===== config.mk =====
export PLATFORM = ihp-sg13g2
export DESIGN_NAME = lut_func_seq
export DESIGN_NICKNAME = d
export VERILOG_FILES = /design/src/rtl/lut_func_seq.sv
export SDC_FILE = /design/constraint.sdc
export NUM_CORES = 1
export LEC_CHECK = 0
export ABC_AREA = 1
export ABC_CLOCK_PERIOD_IN_PS = 1400
export BUFFER_PORTS_ARGS = -buffer_cell sg13g2_buf_2
export CORE_UTILIZATION = 45
export DETAILED_ROUTE_END_ITERATION = 12
export PLACE_DENSITY = 0.62
export SKIP_CTS_REPAIR_TIMING = 1
export SLEW_MARGIN = 20
export SYNTH_ARGS = -nofsm -noshare
export SYNTH_HDL_FRONTEND = slang
export SYNTH_SLANG_ARGS = --single-unit

===== constraint.sdc =====
create_clock -name clk -period 1.4 [get_ports clk]
set_input_delay 0.21 -clock clk [delete_from_list [all_inputs] [get_ports clk]]
set_output_delay 0.21 -clock clk [all_outputs]
set_load 0.01 [all_outputs]

===== src/rtl/lut_func_seq.sv =====
// N-input Boolean function unit backed by a serially loadable 2^N-bit truth table.
// Serves single registered lookups and an autonomous sweep over every input combination.
module lut_func_seq #(
  parameter int              N    = 3,
  parameter logic [2**N-1:0] INIT = 8'hFB
) (
  input  logic         clk,
  input  logic         rst,
  input  logic         in_valid,
  input  logic [N-1:0] in_vec,
  input  logic         sweep_start,
  input  logic         cfg_we,
  input  logic         cfg_bit,
  output logic         cfg_ready,
  output logic         cfg_done,
  output logic         busy,
  output logic         out_valid,
  output logic [N-1:0] out_idx,
  output logic         out_z,
  output logic         sweep_done
);

  localparam int             W        = 2**N;
  localparam logic [N:0]     CNT_LAST = (N+1)'(W-1);
  localparam logic [N:0]     CNT_ONE  = (N+1)'(1);
  localparam logic [N-1:0]   IDX_LAST = {N{1'b1}};
  localparam logic [N-1:0]   IDX_ONE  = (N)'(1);

  typedef enum logic [0:0] {
    IDLE  = 1'b0,
    SWEEP = 1'b1
  } state_t;

  state_t         state_q,      state_d;
  logic [W-1:0]   table_q,      table_d;
  logic [W-1:0]   shadow_q,     shadow_d;
  logic [N:0]     cnt_q,        cnt_d;
  logic           out_valid_q,  out_valid_d;
  logic [N-1:0]   out_idx_q,    out_idx_d;
  logic           out_z_q,      out_z_d;
  logic           busy_q,       busy_d;
  logic           cfg_done_q,   cfg_done_d;
  logic           sweep_done_q, sweep_done_d;

  // Next-state, table load and result generation.
  always_comb begin
    state_d      = state_q;
    table_d      = table_q;
    shadow_d     = shadow_q;
    cnt_d        = cnt_q;
    out_valid_d  = 1'b0;
    out_idx_d    = out_idx_q;
    out_z_d      = out_z_q;
    busy_d       = busy_q;
    cfg_done_d   = 1'b0;
    sweep_done_d = 1'b0;

    case (state_q)
      IDLE: begin
        // Load is only accepted here, so cfg_ready (= ~busy) gates it for free.
        if (cfg_we) begin
          shadow_d = {shadow_q[W-2:0], cfg_bit};
          if (cnt_q == CNT_LAST) begin
            table_d    = shadow_d;
            cnt_d      = '0;
            cfg_done_d = 1'b1;
          end else begin
            cnt_d = cnt_q + CNT_ONE;
          end
        end else begin
          shadow_d = shadow_q;
        end

        // A sweep runs entirely on the table in force after this cycle's commit.
        if (sweep_start) begin
          state_d     = SWEEP;
          busy_d      = 1'b1;
          out_valid_d = 1'b1;
          out_idx_d   = '0;
          out_z_d     = table_d[0];
        end else if (in_valid) begin
          out_valid_d = 1'b1;
          out_idx_d   = in_vec;
          out_z_d     = table_q[in_vec];
        end else begin
          out_valid_d = 1'b0;
        end
      end

      SWEEP: begin
        if (out_idx_q == IDX_LAST) begin
          state_d = IDLE;
          busy_d  = 1'b0;
        end else begin
          out_valid_d  = 1'b1;
          out_idx_d    = out_idx_q + IDX_ONE;
          out_z_d      = table_q[out_idx_d];
          sweep_done_d = (out_idx_d == IDX_LAST);
        end
      end

      default: begin
        state_d = IDLE;
        busy_d  = 1'b0;
      end
    endcase
  end

  // State and output registers with synchronous reset.
  always_ff @(posedge clk) begin
    if (rst) begin
      state_q      <= IDLE;
      table_q      <= INIT;
      shadow_q     <= '0;
      cnt_q        <= '0;
      out_valid_q  <= 1'b0;
      out_idx_q    <= '0;
      out_z_q      <= 1'b0;
      busy_q       <= 1'b0;
      cfg_done_q   <= 1'b0;
      sweep_done_q <= 1'b0;
    end else begin
      state_q      <= state_d;
      table_q      <= table_d;
      shadow_q     <= shadow_d;
      cnt_q        <= cnt_d;
      out_valid_q  <= out_valid_d;
      out_idx_q    <= out_idx_d;
      out_z_q      <= out_z_d;
      busy_q       <= busy_d;
      cfg_done_q   <= cfg_done_d;
      sweep_done_q <= sweep_done_d;
    end
  end

  assign cfg_ready  = ~busy_q;
  assign cfg_done   = cfg_done_q;
  assign busy       = busy_q;
  assign out_valid  = out_valid_q;
  assign out_idx    = out_idx_q;
  assign out_z      = out_z_q;
  assign sweep_done = sweep_done_q;

endmodule


==> results of run 1 <==
## routing by layer
layer,vias to the layer above,part of all wire [%]
Metal2,518,56
Metal1,681,-
Metal5,-,0
Metal3,20,41
Metal4,0,2.7
## final timing paths
kind	cells past startpoint	slack (ns)	from	endpoint
max	10	0.36	out_idx[1]	out_z
min	2	0.18	rst	cnt_q[3]
max reg2reg	10	0.36	out_idx[1]	out_z
min reg2reg	2	0.27	cnt_q[3]	cnt_q[3]
## metrics by stage
step                      setup WS (ns)  instance area (µm²)  power (mW)
after CTS                         0.360                 3070        1.54
after global routing              0.246                 3070        1.60
after floorplan                   0.508                 2880        1.22
after global placement            0.408                 3000        1.26
after detailed placement          0.381                 3000        1.26
final                             0.356                 3070        1.53
## sequential cells by signal, summed over array words and instances (netlist names), 3 cells and up
register  count
out_idx       3
table_q       8
cnt_q         4
shadow_q      7
## cell type report
cell class | instances | area share, %
Multi-Input combinational cell | 129 | 36.1
Clock buffer | 5 | 2.36
Timing Repair Buffer | 24 | 6.68
Inverter | 18 | 3.55
Sequential cell | 28 | 44.7
Tie cell | 28 | 6.62
## worst max-delay path, cell delays in order, from the launching register on
cell and delay [ns]:
dfrbpq_1 0.21, buf_1 0.16, inv_1 0.10, nand3_1 0.05, nand2_1 0.06, nor2_1 0.08
nor2_1 0.05, nor2_1 0.09, nand2_2 0.06, nor2_2 0.05, nor2b_2 0.03
## power groups by stage
stage | Sequential (mW) | Clock [mW] | Combinational (mW)
5_1_grt | 1.10 | 0.331 | 0.166
6_report | 1.10 | 0.285 | 0.146
4_1_cts | 1.10 | 0.298 | 0.146
3_3_place_gp | 1.11 | 0 | 0.144
2_1_floorplan | 1.12 | 0 | 0.106
3_5_place_dp | 1.11 | 0 | 0.145
## cell families after synthesis
| logic type | Yosys count | share of synthesized area [%] |
|---|---|---|
| flops | 28 | 51.0 |
| other cells | 1 | 0.270 |
| simple gates | 105 | 32.9 |
| buf+inv | 23 | 7.49 |
| compound gates | 24 | 8.36 |
## cell usage in the layout, fill, tap and decap left out, types with 7 or more instances in the layout
master / count
a21oi_1: 14
buf_1: 7
buf_2: 17
dfrbpq_1: 28
inv_1: 14
nand2_1: 47
nand3_1: 15
nor2_1: 13
nor2_2: 7
nor3_1: 7
tiehi: 28
==> impl_metrics.toml, run 1 <==
[critical_path]
cp_max_fo = 7
required_ns = 1.49
cp-end-kind = "register"
start_kind = "register"
arrival_ns = 1.13
path_class = "reg -> reg"

[route]
wl_metal2_um = 2350
vias = 1219
wire_per_inst_um = 18.1
first_pass_iters = 4
route.metal4.wl_um = 115
ant_nets = 0
drt_iter0_drc = 95
via_per_inst = 5.25
routed_wirelength_um = 4200
dr_wl_metal3_um = 1740
drcViolationCount = 0

[global_route]
grt_max_degree = 9
grt_pass1_wl_um = 7010
metal2_usage_pct = 13.2
busiest_layer = "Metal2"
use_metal3_pct = 7.48
grt_overflow = 0
antenna_found_initial = 0
gr-usage-metal4_pct = 0.385
grtUsageTotal_pct = 5.08
grt_pass1_vias = 1210

[run_status]
status = "complete, no violations"

[power]
intPower_mw = 1.27
pwr-share-seq_pct = 71.8
pwr-share-clk_pct = 18.6
p_per_area_nw_per_um2 = 499
leakage_nw = 179
p_sw_mw = 0.257
p_sw_share_pct = 16.7
worst_ir_drop_vdd_v = 0.00402
power_frac_comb_pct = 9.6

[sta]
holdWs_ns = 0.184
worst_slew_pin_slew_ns = 0.192
fmax_mhz = 957
finalCritPeriodShare_pct = 74.6
slew_headroom_pct = 92.4
drv_fanout = 0
finalSetupViolations = 0
rsz0062_at_grt = "no"
finalSetupTns_ns = 0
hold_viol = 0
maxSlewViolCount = 0
period_needed_ns = 1.04
skew_ns = 0.00175

[cells_and_area]
instances_no_fill = 232
multi_input_area_um2 = 1110
nets = 243
seq_area_um2 = 1370
fillers = 356
fin_util_pct = 52.9
antenna_cells = 0
syn_to_final_growth_pct = 14.2
drive_gt1_share_pct = 18.1

[logic_synthesis]
synth.most_common_cell = "nand2_1"
syn-instance-count = 181
ys_seq_elements = 28
synth.distinct_cells = 24
ys_top_cells_by_area = "dfrbpq_1 51%, nand2_1 13%, nand3_1 5.1%"
synth_area_um2 = 2690
synth_top_cell_by_area = "dfrbpq_1"
avgSynthCellArea_um2 = 14.9
synth_top_area_share_pct = 51.0
seq_area_frac_synth_pct = 51.0
ys.flop_type = "dfrbpq_1"
ys_warn_count = 1
synth_commonest_cells = "47 x nand2_1, 28 x dfrbpq_1, 15 x nand3_1"

[placement]
gp_congestion = 0.466
hpwl_um = 3440
place_inst = 227
port_buffers = 17

[floorplan]
core_area_um2 = 5810
io_pins = 18
fp.dieArea_um2 = 12600
die_height_um = 112
die_w_um = 112
start_util_pct = 46.3
n_tap_cell = 0
core.rowCount = 20

[job]
cap_violations = 0

[clock_network]
cts_max_path_buffers = 2
clock_latency_ns = 0.19
clkTransAtPathRegs_ns = 0.05
clock-sinks = 28
htree_levels = 2
tritoncts = "done"
root_buffer = "buf_4"
cts_buffers = 5

[min_path]
hold_class = "in -> reg"
(Power assumes the default switching activity.)
==> inputs of run 2 (changes only) <==
--- a/config.mk
+++ b/config.mk
@@ -5,12 +5,12 @@
 export SDC_FILE = /design/constraint.sdc
 export NUM_CORES = 1
 export LEC_CHECK = 0
-export ABC_AREA = 1
-export ABC_CLOCK_PERIOD_IN_PS = 1400
+export ABC_AREA = 0
+export ABC_CLOCK_PERIOD_IN_PS = 1000
 export BUFFER_PORTS_ARGS = -buffer_cell sg13g2_buf_2
 export CORE_UTILIZATION = 45
 export DETAILED_ROUTE_END_ITERATION = 12
-export PLACE_DENSITY = 0.62
+export PLACE_DENSITY = 0.63
 export SKIP_CTS_REPAIR_TIMING = 1
 export SLEW_MARGIN = 20
 export SYNTH_ARGS = -nofsm -noshare
==> constraint.sdc (replaced) <==
create_clock -name clk -period 1 [get_ports clk]
set_input_delay 0.15 -clock clk [delete_from_list [all_inputs] [get_ports clk]]
set_output_delay 0.15 -clock clk [all_outputs]
set_load 0.01 [all_outputs]
==> run 2 against run 1 <==
Effect of this change:
- register-to-register slack worse by 0.33 ns
- largest power group unchanged
- utilization up 4.6 points
- via count down 12%
- non-clock buffer count up 14
- global-route usage down 0.17 points
- synthesized area down 4.5%
- clock skew up 0.0035 ns
- worst setup slack worse by 0.33 ns
==> impl_metrics.toml, run 2 <==
[run_status]
status = "complete, no violations"

[sta]
finalCritPeriodShare_pct = 97.4
holdWs_ns = 0.121
drv_fanout = 0
worst_slew_pin_slew_ns = 0.211
hold_viol = 0
setup_slack_ns = 0.0260
fmax_mhz = 1030
maxSlewViolCount = 0
finalSetupViolations = 0
skew_ns = 0.00530
period_needed_ns = 0.974
slew_headroom_pct = 91.6
rsz0062_at_grt = "yes"

[placement]
hpwl_um = 3230
gp_congestion = 0.444
dp_slack_ns = -0.0214
port_buffers = 17
post_dp_cell_area_um2 = 2940

[clock_network]
cts_buffers = 5
root_buffer = "buf_4"
cts_max_path_buffers = 2
htree_levels = 2
tritoncts = "done"
clock-sinks = 28
clock_latency_ns = 0.20
clkTransAtPathRegs_ns = 0.05

[floorplan]
fp.dieArea_um2 = 12200
io_pins = 18
die_height_um = 111
core_area_um2 = 5380
core.rowCount = 19
die_w_um = 111
n_tap_cell = 0
start_util_pct = 47.8

[logic_synthesis]
synth.most_common_cell = "dfrbpq_1"
avgSynthCellArea_um2 = 18.6
synth_commonest_cells = "28 x dfrbpq_1, 18 x nand2_1, 9 x a21oi_1, 9 x mux2_1, 8 x or2_1"
ys_top_cells_by_area = "dfrbpq_1 53%, mux2_1 6.4%, nand2_1 5.1%"
syn-instance-count = 138
seq_area_frac_synth_pct = 53.4
synth.distinct_cells = 26
synth_top_cell_by_area = "dfrbpq_1"
synth_top_area_share_pct = 53.4
ys_warn_count = 1
ys.flop_type = "dfrbpq_1"
ys_seq_elements = 28
synth_area_um2 = 2570

[cells_and_area]
fin_util_pct = 57.5
drive_gt1_share_pct = 17.8
layout_common_cells = "28 x tiehi, 24 x dfrbpq_1, 21 x buf_2"
design_area_um2 = 3090
reg_top3 = "table_q: 8 flops, shadow_q: 7 flops, cnt_q: 4 flops"
largest_reg_flops = 8
nets = 210
syn_to_final_growth_pct = 20.3
regMostFlops = "table_q"
final_common_cell = "tiehi"
antenna_cells = 0

[global_route]
grt_pass1_wl_um = 6560
grtUsageTotal_pct = 4.91
antenna_found_initial = 0
grt_overflow = 0
grt_pass1_vias = 1067
grt_max_degree = 9

[route]
first_pass_iters = 4
wire_per_inst_um = 20.2
wl_metal2_um = 2400
via_per_inst = 5.29
route.metal4.wl_um = 81
drt_iter0_drc = 85
routed_wirelength_um = 4070
drcViolationCount = 0
ant_nets = 0
vias = 1068
dr_wl_metal3_um = 1590

[critical_path]
required_ns = 1.05
arrival_ns = 1.03
path_class = "reg -> reg"
cpMaxStageDelayCell = "dfrbpq_2"
start_kind = "register"
reg2reg_from = "state_q"
cp-end-kind = "register"
critical-path-max-stage-delay_ns = 0.21
reg2reg_depth = 5
path_cells = "or2_1 > o21ai_1 > buf_2 > a221oi_1 > nor3_1"
reg2reg_slack_ns = 0.03
rr_endpoint = "out_idx[0]"
cp_max_fo = 5

[power]
worst_ir_drop_vdd_v = 0.00529
leakage_nw = 158
p_per_area_nw_per_um2 = 696
power_mw = 2.15

[job]
cap_violations = 0

[min_path]
worstHoldStart = "rst"
holdPathStages = 2
hold_class = "in -> reg"
hold_end = "shadow_q[6]"
## run 2: kinds of logic after synthesis
family,after synthesis,share of synthesized area [%]
simple gates,58,19.1
mux,12,10.8
compound gates,18,7.42
flops,28,53.4
other cells,1,0.282
xor+xnor,5,2.82
buf+inv,16,6.14
## run 2: area by class of cell
type	instances	area (µm²)
tie	28	203
clock buffer	8	94.3
sequential	28	1380
inverter	7	39.9
timing repair buffer	38	337
multi-input combinational	93	1040
fill	291	2290
## run 2: worst max-delay path by stage
stage | slack [ns] | startpoint | depth (start not counted) | end
floorplan | -0.002 | cnt_q[1] | 5 | table_q[0]
global placement | 0.02 | out_idx[0] | 5 | out_idx[0]
detailed placement | -0.02 | out_idx[0] | 5 | out_idx[0]
CTS | -0.04 | out_idx[0] | 5 | out_idx[0]
global route | -0.04 | state_q | 5 | out_idx[0]
finish | 0.03 | state_q | 5 | out_idx[0]
## run 2: per-stage QoR
| step | setup TNS (ns) | cells |
|---|---|---|
| floorplan | -0.0131 | 165 |
| global placement | 0 | 189 |
| detailed placement | -0.0235 | 189 |
| CTS | -0.0560 | 197 |
| global route | -0.0895 | 202 |
| finish | 0 | 202 |
## run 2: per-layer routing
layer   global-route usage [%]  share of wire, %  up-vias
Metal3                    6.90                39       22
Metal4                       0               2.0        0
Metal5                       0                 0        -
Metal1                       -                 -      592
Metal2                    13.6                59      454
## run 2: worst max-delay path: cells and delay by family, from the launching register on
kind / cells / cell delay (ns)
DFF: 1 / 0.21
and+or+nand+nor: 2 / 0.25
AOI/OAI and AO/OA: 2 / 0.21
buffers and inverters: 1 / 0.15
## run 2: power by group
part / switching, mW / internal (mW)
registers: 0.0165 / 1.51
logic: 0.0957 / 0.0788
clock network: 0.235 / 0.219
==> inputs of run 3 (changes only) <==
--- a/config.mk
+++ b/config.mk
@@ -7,10 +7,10 @@
 export LEC_CHECK = 0
 export ABC_AREA = 0
 export ABC_CLOCK_PERIOD_IN_PS = 1000
-export BUFFER_PORTS_ARGS = -buffer_cell sg13g2_buf_2
-export CORE_UTILIZATION = 45
+export BUFFER_PORTS_ARGS = -buffer_cell sg13g2_buf_4
+export CORE_UTILIZATION = 50
 export DETAILED_ROUTE_END_ITERATION = 12
-export PLACE_DENSITY = 0.63
+export PLACE_DENSITY = 0.69
 export SKIP_CTS_REPAIR_TIMING = 1
 export SLEW_MARGIN = 20
 export SYNTH_ARGS = -nofsm -noshare
==> run 3 against run 2 <==
Effect of this change:
- clock power is 1% higher
- sequential power about the same
- final cell count is 0.99% higher
- critical endpoint is now table_q[0]
- hold slack got worse by 0.024 ns
- via count rose by 2.9%
- first-iteration DRC count decreased by 54%
- die area decreased by 6.9%
- utilization is 9.1 points higher
- highest routed layer unchanged
==> impl_metrics.toml, run 3 (synthesis gave the netlist of run 2 again) <==
[min_path]
hold_class = "in -> reg"
worstHoldStart = "rst"
hold_end = "out_idx[1]"
holdPathStages = 2

[sta]
finalSetupViolations = 0
hold_viol = 0
period_needed_ns = 0.996
holdWs_ns = 0.0974
setup_slack_ns = 0.00426
finalCritPeriodShare_pct = 99.6
worst_slew_pin_slew_ns = 0.180
drv_fanout = 0
fmax_mhz = 1000
rsz0062_at_grt = "yes"
slew_headroom_pct = 92.8
skew_ns = 0.00687
maxSlewViolCount = 0

[critical_path]
arrival_ns = 1.09
reg2reg_slack_ns = 0.004
reg2reg_depth = 6
rr_endpoint = "table_q[0]"
reg2reg_from = "cnt_q[1]"
path_class = "reg -> reg"
start_kind = "register"
required_ns = 1.09
cp-end-kind = "register"
cp_max_fo = 8

[route]
drt_iter0_drc = 39
wire_per_inst_um = 21.4
ant_nets = 0
vias = 1099
routed_wirelength_um = 4370
first_pass_iters = 4
via_per_inst = 5.39
drcViolationCount = 0

[clock_network]
cts_max_path_buffers = 2
clock-sinks = 28
cts_buffers = 5
clock_latency_ns = 0.20
root_buffer = "buf_4"
tritoncts = "done"
htree_levels = 2
clkTransAtPathRegs_ns = 0.05

[floorplan]
start_util_pct = 53.2
io_pins = 18
die_height_um = 107
core_area_um2 = 4830
core.rowCount = 18
fp.dieArea_um2 = 11400
n_tap_cell = 0
die_w_um = 107

[global_route]
grt_pass1_vias = 1082
grt_overflow = 0
grt_max_degree = 9
grt_pass1_wl_um = 6950
antenna_found_initial = 0
grtUsageTotal_pct = 5.80

[cells_and_area]
reg_top3 = "table_q: 8 flops, shadow_q: 7 flops, cnt_q: 4 flops"
drive_gt1_share_pct = 18.6
nets = 212
fin_util_pct = 66.6
regMostFlops = "table_q"
design_area_um2 = 3220
fillers = 235
final_common_cell = "tiehi"
layout_common_cells = "28 x tiehi, 23 x dfrbpq_1, 23 x buf_4"
antenna_cells = 0
largest_reg_flops = 8
syn_to_final_growth_pct = 25.2

[placement]
hpwl_um = 3380
gp_congestion = 0.453
port_buffers = 17
post_dp_cell_area_um2 = 3040
dp_slack_ns = -0.00705

[power]
power_mw = 2.18
worst_ir_drop_vdd_v = 0.00426
leakage_nw = 120
p_per_area_nw_per_um2 = 678

[run_status]
status = "complete, no violations"

[job]
cap_violations = 0
-- run 3: per-stage QoR --
stage	setup TNS, ns	std cells
2_1_floorplan	-0.0131	165
3_3_place_gp	0	190
3_5_place_dp	-0.00705	190
4_1_cts	-0.108	198
5_1_grt	-0.0845	204
6_report	0	204
-- run 3: worst max-delay path, cell delays in order, from the launching register on --
cell	delay, ns
dfrbpq_2	0.20
and2_2	0.11
nand3_1	0.11
nor2_2	0.10
buf_8	0.11
mux2_1	0.16
or2_1	0.10
-- run 3: worst max-delay path by stage --
stage,from,end,depth (start not counted),slack [ns]
2_1_floorplan,cnt_q[1],table_q[0],5,-0.002
3_3_place_gp,cnt_q[1],out_z,5,0.02
3_5_place_dp,cnt_q[1],table_q[0],6,-0.007
4_1_cts,state_q,table_q[0],6,-0.03
5_1_grt,cnt_q[1],table_q[0],6,-0.02
6_report,cnt_q[1],table_q[0],6,0.004
-- run 3: final cells by class --
class | count | area (µm²) | share of cell area (%)
flip-flops and latches | 28 | 1380 | 42.9
repair buffers | 40 | 459 | 14.3
multi-input cells | 93 | 1040 | 32.3
clock buffers | 8 | 94.3 | 2.93
tie cells | 28 | 203 | 6.32
inverters | 7 | 41.7 | 1.30
-- run 3: layer usage --
layer   routed length (µm)  track usage [%]  vias up
Metal5                   0                0        -
Metal2                2470             16.5      463
Metal1                   -                -      600
Metal4                 169            0.173        0
Metal3                1740             7.68       36
-- run 3: power by group --
| part | internal, mW | total, mW | switching (mW) |
|---|---|---|---|
| registers | 1.51 | 1.53 | 0.0179 |
| logic | 0.0973 | 0.195 | 0.0977 |
| clock network | 0.219 | 0.459 | 0.240 |
